This run uses the ASAP7 PDK with modified .lib files. The gates' delay, capacitance and power values were changed, so the results differ from those of the original ASAP7. The other PDK files (.lef, .gds, wire RC) are unchanged.

**config.mk**
```make
export PLATFORM = asap7
export DESIGN_NAME = encoder_42
export DESIGN_NICKNAME = d
export VERILOG_FILES = /design/src/rtl/encoder_42.sv
export SDC_FILE = /design/constraint.sdc
export NUM_CORES = 1
export LEC_CHECK = 0
export BUFFER_PORTS_ARGS = -buffer_cell BUFx3_ASAP7_75t_R
export CAP_MARGIN = 20
export CORE_AREA = 2 2 6.1 6.3
export CORNER = TC
export DETAILED_ROUTE_END_ITERATION = 10
export DIE_AREA = 0 0 8.1 8.3
export GPL_TIMING_DRIVEN = 0
export SLEW_MARGIN = 20
export SYNTH_ARGS = -nofsm -noshare
export SYNTH_HDL_FRONTEND = slang
export SYNTH_SLANG_ARGS = --single-unit
export TC_NLDM_LIB_FILES = /design/modified/asap7sc7p5t_AO_RVT_TT_nldm_211120.lib /design/modified/asap7sc7p5t_INVBUF_RVT_TT_nldm_220122.lib /design/modified/asap7sc7p5t_OA_RVT_TT_nldm_211120.lib /design/modified/asap7sc7p5t_SIMPLE_RVT_TT_nldm_211120.lib /design/modified/asap7sc7p5t_SEQ_RVT_TT_nldm_220123.lib
```
**constraint.sdc**
```tcl
# times in ps, capacitances in fF
create_clock -name clk -period 140 [get_ports clk]
set_input_delay 21 -clock clk [delete_from_list [all_inputs] [get_ports clk]]
set_output_delay 21 -clock clk [all_outputs]
set_load 0.5 [all_outputs]
```
**src/rtl/encoder_42.sv**
```systemverilog
// Registered 4-to-2 priority encoder with valid and multi-request flags.
// Latency: one clk cycle from the capturing edge (en=1) to the outputs.
// Backpressure: none; en=0 freezes every output and ignores the requests.
module encoder_42 #(
    parameter bit HIGH_WINS    = 1'b1,
    parameter bit HOLD_ON_IDLE = 1'b0
) (
    input  logic clk,
    input  logic rst_n,
    input  logic en,
    input  logic i1,
    input  logic i2,
    input  logic i3,
    input  logic i4,
    output logic o0,
    output logic o1,
    output logic valid,
    output logic multi
);

    logic [3:0] req;
    logic [1:0] code_nxt;
    logic       any_nxt;
    logic       multi_nxt;
    logic [2:0] req_cnt;

    logic [1:0] code_q;
    logic       valid_q;
    logic       multi_q;

    assign req = {i4, i3, i2, i1};

    always_comb begin
        code_nxt = 2'b00;
        if (HIGH_WINS) begin
            if (req[3])      code_nxt = 2'b11;
            else if (req[2]) code_nxt = 2'b10;
            else if (req[1]) code_nxt = 2'b01;
            else             code_nxt = 2'b00;
        end else begin
            if (req[0])      code_nxt = 2'b00;
            else if (req[1]) code_nxt = 2'b01;
            else if (req[2]) code_nxt = 2'b10;
            else if (req[3]) code_nxt = 2'b11;
            else             code_nxt = 2'b00;
        end
    end

    always_comb begin
        req_cnt   = {2'b00, req[0]} + {2'b00, req[1]} + {2'b00, req[2]} + {2'b00, req[3]};
        any_nxt   = |req;
        multi_nxt = (req_cnt >= 3'd2);
    end

    // Idle with HOLD_ON_IDLE keeps the last winning index; otherwise the code follows code_nxt (00 when idle).
    always_ff @(posedge clk or negedge rst_n) begin
        if (!rst_n) begin
            code_q  <= 2'b00;
            valid_q <= 1'b0;
            multi_q <= 1'b0;
        end else if (en) begin
            valid_q <= any_nxt;
            multi_q <= multi_nxt;
            if (any_nxt || !HOLD_ON_IDLE) begin
                code_q <= code_nxt;
            end
        end
    end

    assign o0    = code_q[0];
    assign o1    = code_q[1];
    assign valid = valid_q;
    assign multi = multi_q;

endmodule

```
**asap7_excerpts/config.mk**
```make
# Some lines of asap7/config.mk
# The design's config.mk overrides what is set with ?=.
export DONT_USE_CELLS          = *x1p*_ASAP7* *xp*_ASAP7*
export DONT_USE_CELLS          += SDF* ICG*
export MIN_ROUTING_LAYER       ?= M2
export MIN_CLK_ROUTING_LAYER   ?= M4
export MAX_ROUTING_LAYER       ?= M7
```
**asap7_excerpts/tech.lef**
```lef
# Some lines of asap7/lef/asap7_tech_1x_201209.lef
LAYER M2
  TYPE ROUTING ;
  DIRECTION HORIZONTAL ;
  WIDTH 0.018 ;
  PITCH 0.045 0.036 ;
END M2
LAYER M3
  TYPE ROUTING ;
  DIRECTION VERTICAL ;
  PITCH 0.036 ;
  WIDTH 0.018 ;
END M3
LAYER M4
  TYPE ROUTING ;
  DIRECTION HORIZONTAL ;
  PITCH 0.048 ;
  WIDTH 0.024 ;
END M4
LAYER M5
  TYPE ROUTING ;
  DIRECTION VERTICAL ;
  PITCH 0.048 ;
  WIDTH 0.024 ;
END M5
LAYER M6
  TYPE ROUTING ;
  DIRECTION HORIZONTAL ;
  PITCH 0.064 ;
  WIDTH 0.032 ;
END M6
LAYER M7
  TYPE ROUTING ;
  DIRECTION VERTICAL ;
  PITCH 0.064 ;
  WIDTH 0.032 ;
  TYPE ROUTING ;
  DIRECTION VERTICAL ;
END M7
# Some lines of asap7/lef/asap7sc7p5t_28_R_1x_220121a.lef
SITE asap7sc7p5t
  CLASS CORE ;
  SIZE 0.054 BY 0.270 ;
END asap7sc7p5t
```
**asap7_excerpts/setRC.tcl**
```tcl
# Some lines of asap7/setRC.tcl
# Resistance in kohm and capacitance in fF, per um of wire. Final timing uses extracted values instead.
set_layer_rc -layer M2 -resistance 4.62311E-02 -capacitance 1.84542E-01
set_layer_rc -layer M3 -resistance 3.63251E-02 -capacitance 1.53955E-01
set_layer_rc -layer M4 -resistance 2.03083E-02 -capacitance 1.89434E-01
set_layer_rc -layer M5 -resistance 1.93005E-02 -capacitance 1.71593E-01
set_layer_rc -layer M6 -resistance 1.18619E-02 -capacitance 1.76146E-01
set_layer_rc -layer M7 -resistance 1.25311E-02 -capacitance 1.47030E-01
set_wire_rc -signal -resistance 3.23151E-02 -capacitance 1.73323E-01
set_wire_rc -clock -resistance 5.13971E-02 -capacitance 1.44549E-01
```
**asap7_excerpts/modified/cells.lib**
```liberty
/* modified .lib (not the original values) */
/* Excerpt of the modified library that the flow read. Cells: for some kinds of gate, the type with
   the most total area after synthesis of run 1. Some cells of the worst setup path after layout of
   run 1 are included. Delay tables are given for some arcs of that path, cut to the rows and
   columns near its slews and loads. Further tables are examples, with their first few index points
   only. Units and nominal conditions, the same in each file, are given once. Other cells,
   attributes and tables are omitted. */
/* /design/modified/asap7sc7p5t_AO_RVT_TT_nldm_211120.lib (modified) */
library (asap7sc7p5t_AO_RVT_TT_nldm_211120) {
  delay_model : table_lookup;
  capacitive_load_unit (1,ff);
  leakage_power_unit : "1pW";
  time_unit : "1ps";
  voltage_unit : "1V";
  nom_voltage : 0.7;
  lu_table_template (delay_template_7x7_x1) {
    variable_1 : input_net_transition;
    variable_2 : total_output_net_capacitance;
  }
  cell (AOI21x1_ASAP7_75t_R) {
    area : 0.11664;
    leakage_power () {
      value : 107.915;
    }
    pin (Y) {
      direction : output;
      function : "(!A1 * !B) + (!A2 * !B)";
      max_capacitance : 23.04;
      timing () {
        related_pin : "A1";
        timing_sense : negative_unate;
        timing_type : combinational;
        cell_rise (delay_template_7x7_x1) {
          index_1 ("5, 10");
          index_2 ("0.36, 0.72");
          values ( \
            "9.62207, 11.4215", \
            "11.0908, 12.8732" \
          );
        }
      }
    }
    pin (A1) {
      direction : input;
      capacitance : 0.845515;
      rise_capacitance : 0.835111;
      fall_capacitance : 0.845515;
    }
    pin (A2) {
      direction : input;
      capacitance : 0.7321;
      rise_capacitance : 0.7321;
      fall_capacitance : 0.731473;
    }
    pin (B) {
      direction : input;
      capacitance : 0.862121;
      rise_capacitance : 0.862121;
      fall_capacitance : 0.860624;
    }
  }
}
/* /design/modified/asap7sc7p5t_INVBUF_RVT_TT_nldm_220122.lib (modified) */
library (asap7sc7p5t_INVBUF_RVT_TT_nldm_211120) {
  lu_table_template (delay_template_7x7_x1) {
    variable_1 : input_net_transition;
    variable_2 : total_output_net_capacitance;
  }
  cell (BUFx3_ASAP7_75t_R) {
    area : 0.08748;
    leakage_power () {
      value : 149.384;
    }
    pin (Y) {
      direction : output;
      function : "A";
      max_capacitance : 92.16;
    }
    pin (A) {
      direction : input;
      capacitance : 0.667365;
      rise_capacitance : 0.667365;
      fall_capacitance : 0.66734;
    }
  }
  cell (BUFx6f_ASAP7_75t_R) {
    area : 0.1458;
    pin (Y) {
      direction : output;
      function : "A";
      max_capacitance : 184.32;
      timing () {
        related_pin : "A";
        timing_sense : positive_unate;
        timing_type : combinational;
        cell_rise (delay_template_7x7_x1) {
          index_1 ("10, 20");
          index_2 ("2.88, 5.76");
          values ( \
            "17.4051, 19.9666", \
            "20.909, 23.4601" \
          );
        }
      }
    }
    pin (A) {
      direction : input;
      capacitance : 1.27504;
      rise_capacitance : 1.27379;
      fall_capacitance : 1.27504;
    }
  }
  cell (INVx1_ASAP7_75t_R) {
    area : 0.04374;
    leakage_power () {
      value : 81.8541;
    }
    pin (Y) {
      direction : output;
      function : "!A";
      max_capacitance : 46.08;
    }
    pin (A) {
      direction : input;
      capacitance : 0.632327;
      rise_capacitance : 0.632327;
      fall_capacitance : 0.63204;
    }
  }
  cell (INVx8_ASAP7_75t_R) {
    area : 0.1458;
    pin (Y) {
      direction : output;
      function : "!A";
      max_capacitance : 368.64;
      timing () {
        related_pin : "A";
        timing_sense : negative_unate;
        timing_type : combinational;
        cell_rise (delay_template_7x7_x1) {
          index_1 ("20, 40, 80, 160");
          index_2 ("5.76, 11.52, 23.04");
          values ( \
            "13.5505, 18.1345, 25.3854", \
            "18.1625, 24.3229, 33.707", \
            "24.2887, 32.7975, 45.9724", \
            "32.676, 44.4871, 62.7452" \
          );
        }
      }
    }
    pin (A) {
      direction : input;
      capacitance : 4.70278;
      rise_capacitance : 4.70278;
      fall_capacitance : 4.70003;
    }
  }
}
/* /design/modified/asap7sc7p5t_OA_RVT_TT_nldm_211120.lib (modified) */
library (asap7sc7p5t_OA_RVT_TT_nldm_211120) {
  lu_table_template (delay_template_7x7_x1) {
    variable_1 : input_net_transition;
    variable_2 : total_output_net_capacitance;
  }
  power_lut_template (power_template_7x7_x1) {
    variable_1 : input_transition_time;
    variable_2 : total_output_net_capacitance;
  }
  cell (OA211x2_ASAP7_75t_R) {
    area : 0.11664;
    leakage_power () {
      value : 248.76;
    }
    pin (Y) {
      direction : output;
      function : "(A1 * B * C) + (A2 * B * C)";
      max_capacitance : 92.16;
      timing () {
        related_pin : "A1";
        timing_sense : positive_unate;
        timing_type : combinational;
        cell_rise (delay_template_7x7_x1) {
          index_1 ("5, 10");
          index_2 ("1.44, 2.88");
          values ( \
            "26.3097, 30.4967", \
            "27.7188, 31.9112" \
          );
        }
      }
      internal_power () {
        related_pin : "C";
        when : "(!A1 * A2 * B)";
        rise_power (power_template_7x7_x1) {
          index_1 ("5, 10");
          index_2 ("1.44, 2.88, 5.76");
          values ( \
            "0.1861, 0.192213, 0.200023", \
            "0.184151, 0.190401, 0.198748" \
          );
        }
      }
    }
    pin (A1) {
      direction : input;
      capacitance : 0.488092;
      rise_capacitance : 0.483123;
      fall_capacitance : 0.488092;
    }
    pin (A2) {
      direction : input;
      capacitance : 0.516908;
      rise_capacitance : 0.516651;
      fall_capacitance : 0.516908;
    }
    pin (B) {
      direction : input;
      capacitance : 0.393812;
      rise_capacitance : 0.393812;
      fall_capacitance : 0.387549;
    }
    pin (C) {
      direction : input;
      capacitance : 0.404454;
      rise_capacitance : 0.404454;
      fall_capacitance : 0.395856;
    }
  }
}
/* /design/modified/asap7sc7p5t_SIMPLE_RVT_TT_nldm_211120.lib (modified) */
library (asap7sc7p5t_SIMPLE_RVT_TT_nldm_211120) {
  lu_table_template (delay_template_7x7_x1) {
    variable_1 : input_net_transition;
    variable_2 : total_output_net_capacitance;
  }
  power_lut_template (power_template_7x7_x1) {
    variable_1 : input_transition_time;
    variable_2 : total_output_net_capacitance;
  }
  cell (MAJx2_ASAP7_75t_R) {
    area : 0.13122;
    leakage_power () {
      value : 200.574;
    }
    pin (Y) {
      direction : output;
      function : "(A * B) + (A * C) + (B * C)";
      max_capacitance : 92.16;
      timing () {
        related_pin : "A";
        timing_sense : positive_unate;
        timing_type : combinational;
        cell_rise (delay_template_7x7_x1) {
          index_1 ("5, 10, 20");
          index_2 ("1.44, 2.88");
          values ( \
            "25.9497, 30.5544", \
            "27.7162, 32.3117", \
            "31.5896, 36.1672" \
          );
        }
      }
    }
    pin (A) {
      direction : input;
      capacitance : 0.555785;
      rise_capacitance : 0.555446;
      fall_capacitance : 0.555785;
    }
    pin (B) {
      direction : input;
      capacitance : 1.04877;
      rise_capacitance : 1.04046;
      fall_capacitance : 1.04877;
    }
    pin (C) {
      direction : input;
      capacitance : 0.891879;
      rise_capacitance : 0.891879;
      fall_capacitance : 0.891106;
    }
  }
  cell (OR3x1_ASAP7_75t_R) {
    area : 0.08748;
    leakage_power () {
      value : 147.192;
    }
    pin (Y) {
      direction : output;
      function : "(A) + (B) + (C)";
      max_capacitance : 46.08;
      timing () {
        related_pin : "A";
        timing_sense : positive_unate;
        timing_type : combinational;
        cell_rise (delay_template_7x7_x1) {
          index_1 ("5, 10, 20");
          index_2 ("0.72, 1.44, 2.88");
          values ( \
            "12.7725, 15.7104, 21.2935", \
            "14.3812, 17.3135, 22.9054", \
            "17.1412, 20.0806, 25.6787" \
          );
        }
      }
      internal_power () {
        related_pin : "C";
        rise_power (power_template_7x7_x1) {
          index_1 ("5, 10");
          index_2 ("0.72, 1.44, 2.88");
          values ( \
            "0.121714, 0.126806, 0.1312", \
            "0.117226, 0.122224, 0.127415" \
          );
        }
      }
    }
    pin (A) {
      direction : input;
      capacitance : 0.573764;
      rise_capacitance : 0.573764;
      fall_capacitance : 0.57173;
    }
    pin (B) {
      direction : input;
      capacitance : 0.53647;
      rise_capacitance : 0.525491;
      fall_capacitance : 0.53647;
    }
    pin (C) {
      direction : input;
      capacitance : 0.536748;
      rise_capacitance : 0.524744;
      fall_capacitance : 0.536748;
    }
  }
  cell (TIEHIx1_ASAP7_75t_R) {
    area : 0.04374;
    leakage_power () {
      value : 1.03466;
    }
    pin (H) {
      direction : output;
      function : "1";
    }
  }
}
/* /design/modified/asap7sc7p5t_SEQ_RVT_TT_nldm_220123.lib (modified) */
library (asap7sc7p5t_SEQ_RVT_TT_nldm_220123) {
  lu_table_template (delay_template_7x7) {
    variable_1 : input_net_transition;
    variable_2 : total_output_net_capacitance;
  }
  power_lut_template (passive_power_template_7x1) {
    variable_1 : input_transition_time;
  }
  cell (DFFASRHQNx1_ASAP7_75t_R) {
    area : 0.37908;
    leakage_power () {
      value : 328.953;
    }
    pin (QN) {
      direction : output;
      function : "IQN";
      max_capacitance : 46.08;
      timing () {
        related_pin : "CLK";
        timing_sense : non_unate;
        timing_type : rising_edge;
        cell_fall (delay_template_7x7) {
          index_1 ("5, 10");
          index_2 ("2.88, 5.76");
          values ( \
            "64.5275, 77.4195", \
            "66.1876, 79.0795" \
          );
        }
      }
    }
    pin (CLK) {
      direction : input;
      capacitance : 0.361061;
      rise_capacitance : 0.361061;
      fall_capacitance : 0.359655;
      internal_power () {
        when : "(!D * !RESETN * !SETN * !QN)";
        rise_power (passive_power_template_7x1) {
          index_1 ("5, 10");
          values ( \
            "0.275024, 0.272031" \
          );
        }
      }
    }
    pin (D) {
      direction : input;
      capacitance : 0.43811;
      rise_capacitance : 0.43811;
      fall_capacitance : 0.435829;
    }
    pin (RESETN) {
      direction : input;
      capacitance : 0.577036;
      rise_capacitance : 0.577036;
      fall_capacitance : 0.575113;
    }
    pin (SETN) {
      direction : input;
      capacitance : 0.841971;
      rise_capacitance : 0.840247;
      fall_capacitance : 0.841971;
    }
    ff (IQN,IQNN) {
      clear : "!SETN";
      clocked_on : "CLK";
      next_state : "!D";
      preset : "!RESETN";
    }
  }
}
```
The following results are with the modified .lib, not the original.
# --- Yosys cells after proc, flatten, opt, wreduce, memory -nomap -nowiden ---
# Cells that the tools add are included.
# Widths: inputs -> output; s select.
classes:
  n_addsub: 3
  reduce_logical: 1
  magnitude_cmp: 1
  n_mux: 3
op_table:
  columns: ["op", "count"]
  rows:
  - ["$mux 2", 2]
  - ["$reduce_or 4->1", 1]
  - ["$add 2x1->3", 1]
  - ["$add 3x1->3", 1]
  - ["$ge 3x2->1 const B", 1]
  - ["$add 1x1->2", 1]
  - ["$mux 1", 1]
word_totals:
  in_bits: 7
  out_inout_bits: 4
  elab_cells: 11
  reg_bits: 4

# --- Depth between registers and ports, before layout ---
# Gate-level depths: netlist of run 1.
logic_depth:
  word_depth: 4
  ltp_mapped: 4
  depth_no_buf: 3

# --- Least setup slack after synthesis of run 1 ---
# OpenSTA, ideal clock, no wires.
synth_timing:
  kind: "reg-to-reg"
  start: "register multi (netlist name)"
  end: "register multi_q (netlist: multi)"
  n_path_buf: 1
  path_slack_ps: -1.6
  arrival_ps: 123.9
  setup_ps: 17.7
  stages_incl_launch_ff: 4
  required_time_ps: 122.3
  path_cell_list: "DFFASRHQNx1 > INVx8 > AO21x1 > BUFx3"
synth_rtl:
  columns: ["item", "line_no", "text"]
  rows:
  - ["end signal: assignment", "63", "multi_q <= multi_nxt;"]
  - ["end: declaration", "29", "logic multi_q;"]

# --- Worst setup path after layout of run 1 ---
layout_timing:
  start: "register multi_q (netlist: multi)"
  end: "output multi"
layout_rtl:
  columns: ["item", "line_no", "text"]
  rows:
  - ["end: declaration", "18", "output logic multi"]
# No word-level cell between the ends.

# --- The excerpt's cells in the synthesized netlist of run 1 ---
synth_cell_usage:
  columns: ["cell_type", "count", "area_um2"]
  rows:
  - ["DFFASRHQNx1", 4, 1.516]
  - ["OR3x1", 3, 0.262]
  - ["OA211x2", 2, 0.233]
  - ["INVx1", 5, 0.219]
  - ["INVx8", 1, 0.146]
  - ["MAJx2", 1, 0.131]
  - ["AOI21x1", 1, 0.117]
  - ["BUFx3", 1, 0.087]
  - ["TIEHIx1", 1, 0.044]
  - ["other types (3)", 4, 0.350]
  - ["all cells", 23, 3.106]

# --- Worst setup path after layout of run 1, arc by arc ---
# Extracted parasitics: loads include the wires, and delays are computed at the effective capacitance, not at the whole load.
layout_path_start:
  kind: "reg-to-output"
  launch_clk_at_ps: 35.9
layout_path_arcs:
  columns: ["cell_type", "arc", "edge_in_out", "input_wire_delay_ps", "input_transition_ps", "load_fF", "arc_delay_ps", "t_out_ps"]
  rows:
  - ["DFFASRHQNx1", "CLK->QN", "rise->fall", 0.0, 8.8, 4.74, 73.9, 109.8]
  - ["INVx8", "A->Y", "fall->rise", 0.4, 50.8, 1.91, 15.3, 125.4]
  - ["BUFx6f", "A->Y", "rise->rise", 0.1, 16.5, 0.71, 17.8, 143.3]
layout_capture:
  arrival_ps: 143.4
  required_time_ps: 119.0
  path_slack_ps: -24.4

The following results are with the modified .lib, not the original.
==> results of run 1 <==
-- kinds of logic after synthesis --
| group | after synthesis | share of synthesized area |
|---|---|---|
| fa+ha+maj | 1 | 0.0423 |
| simple gates | 3 | 0.0845 |
| compound gates | 6 | 0.207 |
| buf+inv | 8 | 0.164 |
| flops | 4 | 0.488 |
| other cells | 1 | 0.0141 |
-- sequential cells by signal (all words and copies together) (netlist names) --
| register | flops |
|---|---|
| code_q | 2 |
| multi | 1 |
| valid | 1 |
-- worst max-delay path: cells and delay by family, from the launching register on --
kind                   cells  cell delay (ps)
buffers and inverters      2               33
flip-flops                 1               74
-- per-stage QoR --
step	setup TNS (ps)	cells	power, mW	setup WS [ps]
6_report	-45.7	71	0.101	-24.4
5_1_grt	-62.2	71	0.105	-28.3
4_1_cts	-51.9	71	0.102	-25.7
3_5_place_dp	-17.3	66	0.0605	-17.3
3_3_place_gp	-17.4	66	0.0605	-17.4
2_1_floorplan	-1.56	26	0.0478	-1.56
-- layout make-up --
cell class	instances	area, sq um	share of cell area
tie cells	4	0.175	0.0322
repair buffers	13	1.17	0.214
clock buffers	3	0.219	0.0402
multi-input cells	10	1.04	0.190
flip-flops and latches	4	1.52	0.279
well taps	30	0.875	0.161
inverters	7	0.452	0.0831
-- worst min path at each step --
stage	depth (start not counted)	slack, ps	startpoint	endpoint
2_1_floorplan	0	0.7	rst_n	code_q[0]
3_3_place_gp	1	15	rst_n	multi
3_5_place_dp	1	15	rst_n	multi
4_1_cts	3	10	rst_n	multi
5_1_grt	3	10	rst_n	multi
6_report	3	10	rst_n	multi
-- where the power goes --
group	internal [mW]	switching (mW)
clock network	0.0274	0.0114
registers	0.0336	0.00274
logic	0.0179	0.00808
total	0.0789	0.0222
-- cells in the mapped netlist --
cell type    count  area share
INVx8            1       0.047
BUFx3            1       0.028
TIEHIx1          1       0.014
AOI21x1          1       0.038
OR3x1            3       0.085
OA211x2          2       0.075
INVx2            1       0.019
OA21x2           2       0.066
MAJx2            1       0.042
INVx1            5       0.070
DFFASRHQNx1      4        0.49
AO21x1           1       0.028
-- per-layer routing --
metal	part of all wire	vias up	global-route usage
M2	0.46	118	0.0228
M6	0	0	0
M4	0.14	6	0.0192
M5	0.032	0	0.0118
M7	0	-	0
M1	-	105	-
M3	0.32	15	0.0186
-- what timing repair did --
action | in CTS | in global routing
pin swaps | 1 | 0
hold buffers | 2 | 0
endpoints found under the hold margin | 4 | 0
endpoints found under the setup margin | 5 | 4
gates resized for setup | 2 | 1
setup buffers | 1 | 0
==> metrics, run 1 <==
global-route wire length before repair=104 um; Clock transition at path regs=a little under 9 ps; synthesized area per cell=0.135 sq um; reg2reg start=multi; FP Rows=15; die span in x=8.10 um; status=finished with violations; MaxCap Viol Count=0; largest net degree at the start of global routing=6; commonest non-fill, non-tap cell in the layout=BUFx3; RSZ-0062 raised after global routing=true; GRT Total Usage=0.0141; RR Endpoint=multi; Area Overhead vs Synth=75.1%; DRC errors left=0; Slew HR=0.828; Nets=50; Gate Count Post-Synth=23; Syn Std Cell Area=3.11 sq um; CTS sink count=4; most frequent cells in the layout=BUFx3 (10), BUFx2 (5), DFFASRHQNx1 (4), TIEHIx1 (4); Setup violations, final=4; hold_ws=approximately 10 ps; post-route cell area=5.44 sq um; R2R depth=2; Detail Route Antenna Nets=0; IO Port Bufs=10; via count=244; slowest cell on the critical path=DFFASRHQNx1; IO Count=11; Max Slew Vio Count=0; worst clock skew=0 ps; Max Freq=a little over 6000 MHz; critical path type=flip-flop to output port; CORE AREA=16.2 sq um; power per cell area=around 19000 nW/um^2; yosys warns=1; Leak=4.24 nW; fill count=86; Final Util=0.336; clock latency on the worst-skew pair=36 ps; H-tree levels=1; DR WL/cell=0.887 um; FF+latch count, synth=4; clk buf depth=2; drt pass-1 iters=1; drt initial violations=0; grt ovf=0; Largest stage delay, worst path=74 ps; Die Height=8.30 um; sequential share of the synthesized area=0.488; vias per cell=3.44; Area after DPL=4.99 sq um; crit start category=flip-flop; WL final=63 um; Arrival @ worst endpoint=roughly 140 ps; Num CTS Buffers=3; fin crit share=1.17; setup ws final=-24.4 ps; Max FO, Critical Path=2; initial core utilization=0.192; violated checks=setup timing; DP HPWL=57.7 um; Routability Congestion=0.482; share of cells above drive strength 1=0.610; CP Capture Type=output port; crit path time final=164 ps; Worst VDD drop=3.08 mV; Worst R2R Setup Slack=11 ps; CP cell instances=INVx8 -> BUFx6f; worst slew pin tran=55.0 ps; M3 WL=around 20 um; WP data required=119 ps; M4 wire length=9 um; die area=roughly 67 sq um; CTS tree=built; antenna fix cells=0; vias in the first global route=236; final hold violation count=0; crit path capture=multi; CP startpoint=multi; class of the worst hold path=input port to asynchronous set/reset pin; Unique masters post-synth=12; WL M2=29 um; Root Buffer=BUFx2
No activity file was read; power rests on OpenSTA's default activity.
==> run 2, diff against run 1 <==
- ABC_AREA: unset -> 1
- clock period: 140 -> 200 ps (I/O delays scaled with it)
The following results are with the modified .lib, not the original.
==> run 2 against run 1 <==
The flow now finishes without violations. Clock power decreased by 30%. Non-clock buffer count decreased by 2. Final cell count increased by 4.2%. Setup slack improved by 65 ps. Critical path type unchanged. Critical endpoint is now o0. Largest power group unchanged.
==> metrics, run 2 <==
vias in the first global route=261 (+11%); critical path type=flip-flop to output port; Num CTS Buffers=3 (unchanged); Max Freq=6260 MHz; fill count=85 (-1.2%); DP HPWL=61.2 um (+6.1%); Clock transition at path regs=9 ps (about the same); CP startpoint=code_q[0]; clk buf depth=2 (unchanged); Gate Count Post-Synth=27 (+17%); MaxCap Viol Count=0 (unchanged); DR WL/cell=0.851 um (-4.1%); post-route cell area=5.63 sq um (+3.5%); power per cell area=12100 nW/um^2 (-35%); via count=246 (+0.82%); global-route wire length before repair=110 um (+5.8%); initial core utilization=0.213 (+0.0216); share of cells above drive strength 1=0.477 (-0.132); ranking of synthesized cells by area=DFFASRHQNx1 (44%), NAND2x1 (10%), NOR2x1 (7.6%); Yosys top cell by area=DFFASRHQNx1; FP Rows=15 (unchanged); vias per cell=3.32 (-3.3%); clock latency on the worst-skew pair=36 ps (about the same); antenna fix cells=0 (unchanged); largest net degree at the start of global routing=5 (-1); Max FO, Critical Path=2 (unchanged); Unique masters post-synth=12 (unchanged); CP Capture Type=output port; status=completed; Die Height=8.30 um (unchanged); worst clock skew=0 ps (unchanged); top_reg_cell synth=DFFASRHQNx1; largest register by flop count=code_q; drt pass-1 iters=2 (+1); crit path time final=160 ps; hold_ws=2.03 ps (-7.97 ps); Slew HR=0.909 (+0.0811); synthesized area per cell=0.128 sq um (-5.2%); RSZ-0062 raised after global routing=false; crit start category=flip-flop; Detail Route Antenna Nets=0 (unchanged); area share of the largest cell type after synthesis=0.439 (-0.0494); CTS sink count=4 (unchanged); reg2reg start=valid; GRT Total Usage=0.0139 (-0.000203); IO Port Bufs=10 (unchanged); commonest cells in the synthesized netlist=DFFASRHQNx1 (4), INVx2 (4), NAND2x1 (4); WP data required=170 ps (+51 ps); Syn Std Cell Area=3.46 sq um (+11%); Area Overhead vs Synth=62.9%; dpl ws=77.0 ps (+94.2 ps); Nets=53 (+6.0%); Worst VDD drop=2.17 mV (-29%); fin crit share=0.799; FF+latch count, synth=4 (unchanged); CTS Hold Bufs=1 (-1); CORE AREA=16.2 sq um (unchanged); drt initial violations=2 (+2); Leak=3.99 nW (-6.1%); setup ws final=40.2 ps (+64.6 ps); class of the worst hold path=input port to asynchronous set/reset pin; die span in x=8.10 um (unchanged); buffer count from post-CTS setup fixing=0 (-1); CTS tree=built; yosys warns=1 (unchanged); Reg area=1.52 sq um (unchanged); Setup violations, final=0 (-4); Fin Setup TNS=0 ps (+45.7 ps); DRC errors left=0 (unchanged); Tot Pwr=68.3 uW (-32%); PostCTS Resize Cnt=0 (-2); R2R depth=3 (+1); Area after DPL=5.34 sq um (+7.0%); Largest register FFs=2 (unchanged); final hold violation count=0 (unchanged); Arrival @ worst endpoint=130 ps (-14 ps); H-tree levels=1 (unchanged); die area=67.2 sq um (unchanged); worst slew pin tran=29.0 ps (-26.0 ps); area of the multi-input gates=1.49 sq um (+44%); grt ovf=0 (unchanged); Routability Congestion=0.465 (-3.6%); Root Buffer=BUFx2; FFs w/ async S/R, synth=1.00 (unchanged); IO Count=11 (unchanged); Max Slew Vio Count=0 (unchanged); commonest non-fill, non-tap cell in the layout=BUFx3; sequential share of the synthesized area=0.439 (-0.0494); WL final=63 um (unchanged)
run 2: metal layers:
layer,global-route usage,routed length [um],vias up
M7,0,0,-
M6,0,0,0
M5,0.0174,5,0
M4,0.0114,12,4
M3,0.0172,18,13
M2,0.0254,25,119
M1,-,-,110
run 2: logic make-up after synthesis:
kind of cell | after synthesis | share of synthesized area
simple gates | 10 | 0.253
buf+inv | 7 | 0.118
compound gates | 5 | 0.177
flops | 4 | 0.439
other cells | 1 | 0.0127
run 2: worst paths after layout:
kind,end,slack [ps]
max,o0,40
min,code_q[0],2
max reg2reg,valid,82
min reg2reg,code_q[1],56
max in group asynchronous,valid,184
min in group clk,multi,20
run 2: final cells by class:
type	instances	area share
sequential	4	0.269
multi-input combinational	15	0.264
tap	30	0.155
timing repair buffer	11	0.168
inverter	7	0.0725
tie	4	0.0311
clock buffer	3	0.0389
run 2: power by group:
| part | switching, mW | leakage (nW) | internal [mW] |
|---|---|---|---|
| Combinational | 0.00688 | 2.95 | 0.00951 |
| Sequential | 0.00112 | 0.883 | 0.0235 |
| Clock | 0.00809 | 0.149 | 0.0192 |
| Total | 0.0161 | 3.99 | 0.0522 |
run 2: critical path, stage by stage (launching register included):
cell and delay [ps]:
DFFASRHQNx1 59, INVx1 16, BUFx3 19
run 2: through the flow:
stage           util  cells
2_1_floorplan      -     30
3_3_place_gp   0.330     70
3_5_place_dp   0.330     70
4_1_cts        0.348     74
5_1_grt        0.348     74
6_report       0.348     74
==> run 3, diff against run 2 <==
- clock period: 200 -> 165 ps (I/O delays scaled with it)
The following results are with the modified .lib, not the original.
==> run 3 against run 2 <==
Flip-flop and latch count did not move. Setup slack got worse by 30 ps. Die area did not move. Register-to-register slack got worse by 35 ps. Routed wire length did not move. Worst hold slack improved by 12 ps. Highest routed layer unchanged.
==> metrics, run 3 (synthesis results as in run 2) <==
Reg power frac=0.358 (-0.002); Max Freq=between 6000 and 7000 MHz; DR WL/cell=0.840 um (-1.3%); Psw=19.6 uW (+22%); clock latency on the worst-skew pair=36 ps (about the same); via count=248 (+0.81%); M3 WL=19 um (+5.6%); RR Endpoint=valid; drt pass-1 iters=2 (unchanged); CTS tree=built; IO Port Bufs=10 (unchanged); CP Capture Type=output port; WL final=63 um (unchanged); Arrival @ worst endpoint=130 ps (about the same); DP HPWL=61.2 um (unchanged); switching part of the total=0.236 (about the same); crit start category=flip-flop; Leak=4.03 nW (+1.2%); power per cell area=14600 nW/um^2 (+20%); Slew HR=0.909 (about the same); GRT Total Usage=0.0139 (unchanged); MaxCap Viol Count=0 (unchanged); vias per cell=3.31 (-0.53%); M4 wire length=12 um (unchanged); class of the worst hold path=input port to asynchronous set/reset pin; largest net degree at the start of global routing=5 (unchanged); WL M2=26 um (+4.0%); Internal Power=63.6 uW (+22%); Fin Setup TNS=0 ps (unchanged); reg2reg start=valid; Worst R2R Setup Slack=47 ps (-35 ps); clock share of power=0.397 (-0.002); Clock transition at path regs=9 ps (about the same); IO Count=11 (unchanged); CTS Hold Bufs=2 (+1); R2R depth=3 (unchanged); PostCTS Resize Cnt=0 (unchanged); DP Cell Count=70 (unchanged); initial core utilization=0.213 (unchanged); hold_ws=13.8 ps (+11.8 ps); Root Buffer=BUFx2; critical path type=flip-flop to output port; Nets=54 (+1.9%); fin crit share=0.936; slowest cell on the critical path=DFFASRHQNx1; Area Overhead vs Synth=65.0%; antenna fix cells=0 (unchanged); largest register by flop count=code_q; fin cells=75 (+1.4%); Largest stage delay, worst path=59 ps (about the same); die span in x=8.10 um (unchanged); top sig layer=M5; DRC errors left=0 (unchanged); Largest register FFs=2 (unchanged); CP cell instances=INVx1 -> BUFx3; CTS sink count=4 (unchanged); final hold violation count=0 (unchanged); buffer count from post-CTS setup fixing=0 (unchanged); RSZ-0062 raised after global routing=false; H-tree levels=1 (unchanged); combinational fraction of design power=0.245 (+0.005); global-route wire length before repair=110 um (unchanged); crit path time final=approximately 150 ps; Final Util=0.352 (+0.00450); Die Height=8.30 um (unchanged); Num CTS Buffers=3 (unchanged); Max Slew Vio Count=0 (unchanged); Worst VDD drop=2.64 mV (+21%); Max FO, Critical Path=2 (unchanged); commonest non-fill, non-tap cell in the layout=BUFx3; Routability Congestion=0.465 (unchanged); vias in the first global route=261 (unchanged); WP data required=140 ps (-30 ps); CORE AREA=16.2 sq um (unchanged); worst clock skew=0 ps (unchanged); die area=67.2 sq um (unchanged); Setup violations, final=0 (unchanged); FP Rows=15 (unchanged); status=completed; Detail Route Antenna Nets=0 (unchanged); share of cells above drive strength 1=0.489 (+0.0116); worst slew pin tran=29.0 ps (-0.000793 ps); drt initial violations=2 (unchanged); clk buf depth=2 (unchanged); grt ovf=0 (unchanged); most frequent cells in the layout=BUFx3 (10), BUFx2 (5)
run 3: cell count changes in the layout (fill, tap and decap cells not counted):
cell	before	now
BUFx2	4	5
run 3: final cells by class:
cell class | instances | area (sq um)
tie cells | 4 | 0.175
repair buffers | 12 | 1.02
multi-input cells | 15 | 1.49
well taps | 30 | 0.875
inverters | 7 | 0.408
clock buffers | 3 | 0.219
fillers | 84 | 10.5
flip-flops and latches | 4 | 1.52
run 3: metrics by stage:
step | worst slack, ps | power (mW) | area (sq um)
after floorplan | 50.4 | 0.0389 | 3.59
after global placement | 43.5 | 0.0499 | 5.34
after detailed placement | 42.0 | 0.0500 | 5.34
after CTS | 9.45 | 0.0842 | 5.70
after global routing | 5.72 | 0.0865 | 5.70
final | 10.5 | 0.0833 | 5.70
run 3: power groups by stage:
| stage | sequential, mW | combinational (mW) | clock (mW) |
|---|---|---|---|
| after floorplan | 0.0301 | 0.00884 | 0 |
| after CTS | 0.0299 | 0.0208 | 0.0336 |
| after global routing | 0.0299 | 0.0216 | 0.0350 |
| final | 0.0298 | 0.0204 | 0.0331 |
| after detailed placement | 0.0302 | 0.0198 | 0 |
| after global placement | 0.0302 | 0.0197 | 0 |
run 3: worst max-delay path by stage:
| stage | start | end | slack [ps] | cells after the start |
|---|---|---|---|---|
| floorplan | valid | valid | 50 | 3 |
| global placement | valid | valid | 44 | 3 |
| detailed placement | valid | valid | 42 | 3 |
| CTS | code_q[1] | o1 | 9 | 2 |
| global route | code_q[0] | o0 | 6 | 2 |
| finish | code_q[0] | o0 | 10 | 2 |
run 3: worst max-delay path, delay by kind of cell (launching register included):
family   cells  cell delay [ps]
buf+inv      2               35
flops        1               59
run 3: layer usage:
| layer | up-vias | track usage |
|---|---|---|
| M1 | 112 | - |
| M2 | 119 | 0.0254 |
| M3 | 13 | 0.0172 |
| M4 | 4 | 0.0114 |
| M5 | 0 | 0.0174 |
| M6 | 0 | 0 |
| M7 | - | 0 |
